[src/rtl/redirect_ctrl.sv]
// Fetch redirect arbiter: grants trap/branch/jump redirects by fixed priority
// and tracks the delay-line flush so valid_out marks when fetched data is real.
module redirect_ctrl #(
    parameter int M = 3,
    parameter int N = 32
) (
    input  logic         clk,
    input  logic         rst_n,
    input  logic         trap_req,
    input  logic [N-1:0] trap_target,
    input  logic         br_req,
    input  logic [N-1:0] br_target,
    input  logic         jmp_req,
    input  logic [N-1:0] jmp_target,
    input  logic         stall,
    output logic         trap_ack,
    output logic         br_ack,
    output logic         jmp_ack,
    output logic         reload_en,
    output logic [N-1:0] reload_data,
    output logic         valid_out,
    output logic         busy,
    output logic [1:0]   last_src,
    output logic [15:0]  redirect_cnt
);

    localparam int CW = $clog2(M + 1);

    typedef enum logic {
        IDLE  = 1'b0,
        FLUSH = 1'b1
    } state_t;

    state_t          state_r;
    logic [CW-1:0]   cnt_r;
    logic            trap_go_s;
    logic            br_go_s;
    logic            jmp_go_s;
    logic [1:0]      grant_src_s;
    logic [N-1:0]    grant_tgt_s;

    // A requester acked this cycle is masked so a held request is not regranted at once.
    always_comb begin
        trap_go_s = trap_req & ~trap_ack;
        br_go_s   = br_req & ~br_ack;
        jmp_go_s  = jmp_req & ~jmp_ack;
    end

    // Fixed-priority winner; only a trap may preempt an ongoing flush.
    always_comb begin
        grant_src_s = 2'b00;
        grant_tgt_s = {N{1'b0}};
        if (stall) begin
            grant_src_s = 2'b00;
        end else if (trap_go_s) begin
            grant_src_s = 2'b01;
            grant_tgt_s = trap_target;
        end else if ((state_r == IDLE) && br_go_s) begin
            grant_src_s = 2'b10;
            grant_tgt_s = br_target;
        end else if ((state_r == IDLE) && jmp_go_s) begin
            grant_src_s = 2'b11;
            grant_tgt_s = jmp_target;
        end else begin
            grant_src_s = 2'b00;
        end
    end

    // Arbitration FSM with registered grant pulses and flush countdown.
    always_ff @(posedge clk or negedge rst_n) begin
        if (!rst_n) begin
            state_r      <= FLUSH;
            cnt_r        <= CW'(M);
            valid_out    <= 1'b0;
            busy         <= 1'b1;
            reload_en    <= 1'b0;
            reload_data  <= {N{1'b0}};
            trap_ack     <= 1'b0;
            br_ack       <= 1'b0;
            jmp_ack      <= 1'b0;
            last_src     <= 2'b00;
            redirect_cnt <= 16'd0;
        end else begin
            trap_ack  <= (grant_src_s == 2'b01);
            br_ack    <= (grant_src_s == 2'b10);
            jmp_ack   <= (grant_src_s == 2'b11);
            reload_en <= (grant_src_s != 2'b00);
            if (grant_src_s != 2'b00) begin
                reload_data  <= grant_tgt_s;
                last_src     <= grant_src_s;
                redirect_cnt <= redirect_cnt + 16'd1;
                state_r      <= FLUSH;
                cnt_r        <= CW'(M);
                valid_out    <= 1'b0;
                busy         <= 1'b1;
            end else if (!stall && (state_r == FLUSH)) begin
                if (cnt_r == CW'(1)) begin
                    state_r   <= IDLE;
                    valid_out <= 1'b1;
                    busy      <= 1'b0;
                end else begin
                    cnt_r <= cnt_r - CW'(1);
                end
            end else begin
                state_r <= state_r;
            end
        end
    end

endmodule

[config.mk]
export PLATFORM = asap7
export DESIGN_NAME = redirect_ctrl
export DESIGN_NICKNAME = d
export VERILOG_FILES = /design/src/rtl/redirect_ctrl.sv
export SDC_FILE = /design/constraint.sdc
export NUM_CORES = 1
export LEC_CHECK = 0
export BUFFER_PORTS_ARGS = -buffer_cell BUFx2_ASAP7_75t_R
export CORE_MARGIN = 1
export CORE_UTILIZATION = 38
export CORNER = TC
export DETAILED_ROUTE_END_ITERATION = 7
export GPL_ROUTABILITY_DRIVEN = 0
export GPL_TIMING_DRIVEN = 1
export PLACE_DENSITY_LB_ADDON = 0.25
export SYNTH_ARGS = -nofsm -noshare
export SYNTH_HDL_FRONTEND = slang
export SYNTH_SLANG_ARGS = --single-unit
[constraint.sdc]
# times in ps, capacitances in fF
create_clock -name clk -period 500 [get_ports clk]
set_clock_uncertainty 20 [all_clocks]
set_input_delay 125 -clock clk [delete_from_list [all_inputs] [get_ports clk]]
set_output_delay 125 -clock clk [all_outputs]
set_load 0.5 [all_outputs]
==> reports/results.txt, run 1 <==
worst-margin pin slew: 186 ps
placeable core area: 142 um^2
Rel. slew slack: 0.420
placed cell areas: 69.4 um^2
first-pass GRT wire length: 2120 um
HP Class: flop to flop
Clock Path Buffers: 2
CP arrival: 369 ps
WS Path Type: flop to flop
status: completed
largest delay contributor family on the critical path: flip-flops
fin util: 0.501
total gr overflow: 0
H-tree Lvls: 3
Max Slew Vio Count: 0
Syn-to-layout area delta: 29.8%
CTS resizes: 0
WL M2: 477 um
Initial DRC Count: 79
Die Y: 14.0 um
Clock Sink Count: 58
total die area: 197 um^2
IR drop worst, VDD: 0.00207 V
I/O pins: 158
Power Density: 9000 nW/um^2
Post-CTS Repair Setup Buffers: 0
Synth Instances: 415
share of post-route cells with drive strength above 1: 0.399
distinct cell type count of the synthesized netlist: 34
CTS Root Cell: BUFx4
M4 wire len: 169 um
design area: 71.3 um^2
count of final setup violators: 0
maxcap violations: 0
DR vias: 4433
ANT cells: 0
crit path max fanout: 24
WL final: 1330 um
max incr delay on CP: 95 ps
startpoint types: flop
Fmax: 2.86 GHz
Seq cells post-synth: 58
Overall Global Routing Usage: 0.0850
Avg Vias per Cell: 6.25
Synth Area per Inst: 0.132 um^2
CP cell instances: AND3x1 -> BUFx6f -> AOI21x1 -> AO222x2 -> OAI21x1
number of routed nets with antenna violations: 0
Slowest-stage cell, CP: DFFASRHQNx1
Net count, final: 718
Setup crit end kind: flop
clock slew at reported path FFs: 21 ps
Starting Density: 0.386
TNS Setup: 0 ps
RSZ-0062 raised after global routing: no
IO buf count: 157
Seq/Total Area, Yosys: 0.400
M3 WL post-DR: 620 um
buffers and inverters on the worst path: 1
DR WL/cell: 1.87 um
hold_ws: 36.1 ps
Power Total: 0.642 mW
pin count of the biggest net entering global routing: 67
vias in the first global route: 4451
drt first pass iters: 3
Tcrit/Tclk final: 0.699
highest metal used: M5
worst endpoint required time: 520 ps
HPWL after DPL: 1010 um
fillcell total: 822
# DRC: 0
Skew-Pair Late Insertion Delay: 60 ps
Cell Rows: 44
Die X: 14.0 um
final-report hold violation count: 0
Hold Buf Count CTS: 0
Tmin final: 350 ps
LEAKAGE: 49.8 nW
Syn. warnings: 1
TritonCTS Buffers: 9
mapped cell area: 54.9 um^2
CTS tree: built
[cell usage in the layout, fill, tap and decap left out, types with 2 or more instances in the layout]
master,Yosys,final
OR3x1,35,35
OA21x2,3,3
XNOR2x2,16,16
TIEHIx1,1,58
NOR2x1,3,3
DFFASRHQNx1,58,58
BUFx2,18,160
OR2x2,2,2
BUFx3,6,6
OAI21x1,33,33
AOI21x1,33,33
AND3x1,2,2
BUFx6f,4,2
AND2x2,2,2
OR5x1,2,2
INVx1,125,125
BUFx10,0,3
AO222x2,32,32
AOI211x1,3,3
OR4x1,8,8
AO21x1,5,5
BUFx4,0,9
NOR3x1,2,2
OA211x2,7,7
[worst register-to-register path, stage delays in order, from the launching register on]
cell and delay (ps):
DFFASRHQNx1 95, AND3x1 81, BUFx6f 47, AOI21x1 29, AO222x2 47, OAI21x1 9
[metrics by stage]
stage / setup WS, ps / std cells
CTS: 151 / 709
finish: 150 / 709
global placement: 112 / 693
global route: 142 / 709
floorplan: 165 / 472
detailed placement: 109 / 693
[sequential cells by signal (all words and copies together), names as in the netlist]
name,flops
state_r,1
reload_data,32
valid_out,1
redirect_cnt,16
trap_ack,1
last_src,2
reload_en,1
jmp_ack,1
br_ack,1
cnt_r,2
[synthesized netlist by cell type]
| library cell | instances | area (um^2) |
|---|---|---|
| AO21x1 | 5 | 0.437 |
| NAND2x1 | 1 | 0.0875 |
| NOR2x1 | 3 | 0.262 |
| AO222x2 | 32 | 5.60 |
| DFFASRHQNx1 | 58 | 22.0 |
| BUFx4f | 4 | 0.467 |
| OR4x1 | 8 | 0.816 |
| INVx2 | 1 | 0.0583 |
| AOI211x1 | 3 | 0.525 |
| NAND2x2 | 1 | 0.146 |
| AND2x4 | 1 | 0.146 |
| XNOR2x1 | 1 | 0.175 |
| XNOR2x2 | 16 | 2.57 |
| AOI21x1 | 33 | 3.85 |
| AND4x1 | 1 | 0.102 |
| OAI21x1 | 33 | 3.85 |
| AOI22x1 | 1 | 0.146 |
| OAI22x1 | 1 | 0.146 |
| OA21x2 | 3 | 0.306 |
| BUFx3 | 6 | 0.525 |
| TIEHIx1 | 1 | 0.0437 |
| OR2x2 | 2 | 0.175 |
| OR5x1 | 2 | 0.233 |
| AND3x1 | 2 | 0.175 |
| OA211x2 | 7 | 0.816 |
| BUFx6f | 4 | 0.583 |
| NAND3x1 | 1 | 0.160 |
| INVx6 | 1 | 0.117 |
| OR3x1 | 35 | 3.06 |
| AND2x2 | 2 | 0.175 |
| INVx1 | 125 | 5.47 |
| NOR3x1 | 2 | 0.321 |
| BUFx2 | 18 | 1.31 |
| OR3x2 | 1 | 0.102 |
[layout make-up]
cell class | instances | area, um^2 | share of cell area
Multi-Input combinational cell | 197 | 24.4 | 0.342
Sequential cell | 58 | 22.0 | 0.308
Timing Repair Buffer | 165 | 12.3 | 0.172
Inverter | 127 | 5.64 | 0.0791
Tap cell | 88 | 2.57 | 0.0360
Tie cell | 58 | 2.54 | 0.0356
Clock buffer | 16 | 1.92 | 0.0270
[where the power goes]
part           switching [mW]  internal (mW)  total, mW
registers              0.0572          0.205      0.262
clock network          0.0485         0.0696      0.118
logic                   0.123          0.138      0.261
total                   0.229          0.412      0.642
[routing by layer]
metal | vias up | global-route usage
M4 | 73 | 0.0419
M6 | 0 | 0
M1 | 1721 | -
M5 | 0 | 0.0325
M2 | 2339 | 0.178
M3 | 300 | 0.165
M7 | - | 0
[logic make-up after synthesis]
group           synth area share
compound gates             0.285
xor+xnor                  0.0499
buf+inv                    0.155
simple gates               0.109
other cells             0.000796
flops                      0.400
[worst paths after layout]
check,from,endpoint,slack [ps],cells after the start
hold / removal,reload_data[1],reload_data[1],36,1
min in group asynchronous,rst_n,redirect_cnt[3],67,1
setup reg to reg,state_r,reload_data[11],150,5
setup / recovery,state_r,reload_data[11],150,5
max in group asynchronous,rst_n,reload_data[11],285,2
hold reg to reg,reload_data[1],reload_data[1],36,1
Power figures use the tool's default switching activity.
==> run 2: changes to the inputs <==
==> constraint.sdc (replaced) <==
# times in ps, capacitances in fF
create_clock -name clk -period 310 [get_ports clk]
set_clock_uncertainty 20 [all_clocks]
set_input_delay 77.5 -clock clk [delete_from_list [all_inputs] [get_ports clk]]
set_output_delay 77.5 -clock clk [all_outputs]
set_load 0.5 [all_outputs]
==> run 2 against run 1 <==
Against the previous run: first-iteration DRC count increased by 43%; via count increased by 2.6%; clock power increased by 29%; hold slack got worse by 29 ps; sequential power increased by 60%; final cell count increased by 1.4%; register-to-register slack got worse by 120 ps; non-clock buffer count increased by 13; largest cell class unchanged.
==> reports/results.txt, run 2 (synthesis gave the netlist of run 1 again) <==
WS Path Type: flop to output port
most frequent cells in the layout: 159 x BUFx2, 125 x INVx1, 58 x DFFASRHQNx1, 58 x TIEHIx1, 35 x OR3x1
biggest regs: reload_data x32, redirect_cnt x16
first-pass GRT wire length: 2140 um
net switching power: 0.365 mW
startpoint types: flop
Avg Vias per Cell: 6.33
Tmin final: 297 ps
worst r2r src: state_r
Sw Share: 0.361
IR drop worst, VDD: 0.00354 V
Rel. slew slack: 0.667
clock share of power: 0.150
sequential share of power: 0.414
I/O pins: 158
RSZ-0062 raised after global routing: no
maxcap violations: 0
WL M2: 480 um
pin count of the biggest net entering global routing: 35
Largest register FFs: 32
Syn-to-layout area delta: 31.7%
clock slew at reported path FFs: 19 ps
DR vias: 4550
Overall Global Routing Usage: 0.0850
worst-margin pin slew: 107 ps
Hold Buf Count CTS: 0
Net count, final: 731
M3 WL post-DR: 619 um
placeable core area: 142 um^2
RR Endpoint: reload_data[11]
combinational power share: 0.436
worst endpoint required time: 213 ps
IO buf count: 157
worst reg-to-reg setup slack: 26 ps
ANT cells: 0
Biggest register: reload_data
total gr overflow: 0
internal power: 0.646 mW
CTS Root Cell: BUFx4
TritonCTS Buffers: 9
Power Density: 14000 nW/um^2
Fmax: 3.37 GHz
Die Y: 14.0 um
TNS Setup: 0 ps
drt first pass iters: 2
# DRC: 0
status: completed
crit path max fanout: 7
Clock Sink Count: 58
Clock Path Buffers: 2
placement-stage worst setup slack: 11.2 ps
R2R depth: 5
setup ws final: 13.5 ps
Most Crowded Layer GR: M2
HPWL after DPL: 1030 um
area of the multi-input gates: 24.4 um^2
number of routed nets with antenna violations: 0
Cell Rows: 44
DR WL/cell: 1.85 um
Max Slew Vio Count: 0
grt M3 use: 0.159
Tcrit/Tclk final: 0.956
Skew-Pair Late Insertion Delay: 60 ps
share of post-route cells with drive strength above 1: 0.409
Post-CTS Repair Setup Buffers: 0
final-report hold violation count: 0
CTS resizes: 0
Starting Density: 0.386
WL final: 1330 um
leading cell type in the layout, fill and taps excluded: BUFx2
CTS tree: built
M4 usage: 0.0403
M4 wire len: 170 um
LEAKAGE: 51.7 nW
M2 usage: 0.185
Die X: 14.0 um
H-tree Lvls: 3
vias in the first global route: 4478
CP arrival: 199 ps
Initial DRC Count: 113
HP Class: primary input to async pin
Setup crit end kind: output port
Sequential Area: 22.0 um^2
fillcell total: 795
count of final setup violators: 0
total die area: 197 um^2
-- run 2: final cells by class --
class	count	share of cell area
multi-input combinational	197	0.337
sequential	58	0.304
timing repair buffer	178	0.191
inverter	127	0.0780
tap	88	0.0355
tie	58	0.0351
clock buffer	13	0.0196
-- run 2: layer usage --
layer / share of wire / vias up
M5: 0.045 / 0
M6: 0 / 0
M4: 0.13 / 76
M7: 0 / -
M3: 0.47 / 319
M1: - / 1744
M2: 0.36 / 2411
-- run 2: through the flow --
stage                     utilization  std cells  power [mW]  hold WS (ps)  area, um^2
after floorplan                     -        472       0.707          30.8        57.4
after global placement          0.498        706       0.866          36.5        70.9
after detailed placement        0.498        706       0.870          36.5        70.9
after CTS                       0.508        719        1.02          7.34        72.3
after global routing            0.508        719        1.06          6.13        72.3
final                           0.508        719        1.01          7.50        72.3
-- run 2: worst max path at each step --
stage | startpoint | to | slack, ps | depth (start not counted)
6_report | redirect_cnt[0] | redirect_cnt[0] | 13 | 2
5_1_grt | redirect_cnt[0] | redirect_cnt[0] | 3 | 2
4_1_cts | redirect_cnt[0] | redirect_cnt[0] | 11 | 2
3_5_place_dp | jmp_req | reload_data[4] | 11 | 6
3_3_place_gp | jmp_req | reload_data[10] | 14 | 6
2_1_floorplan | stall | reload_data[12] | 23 | 7
-- run 2: worst max-delay path, stage by stage, from the launching register on --
cell and delay, ps:
DFFASRHQNx1 84, INVx1 30, BUFx2 24
-- run 2: power by group through the flow --
stage	sequential (mW)	combinational (mW)	clock [mW]
finish	0.419	0.441	0.152
global route	0.427	0.469	0.164
CTS	0.420	0.446	0.155
detailed placement	0.425	0.445	0
global placement	0.424	0.442	0
floorplan	0.410	0.298	0
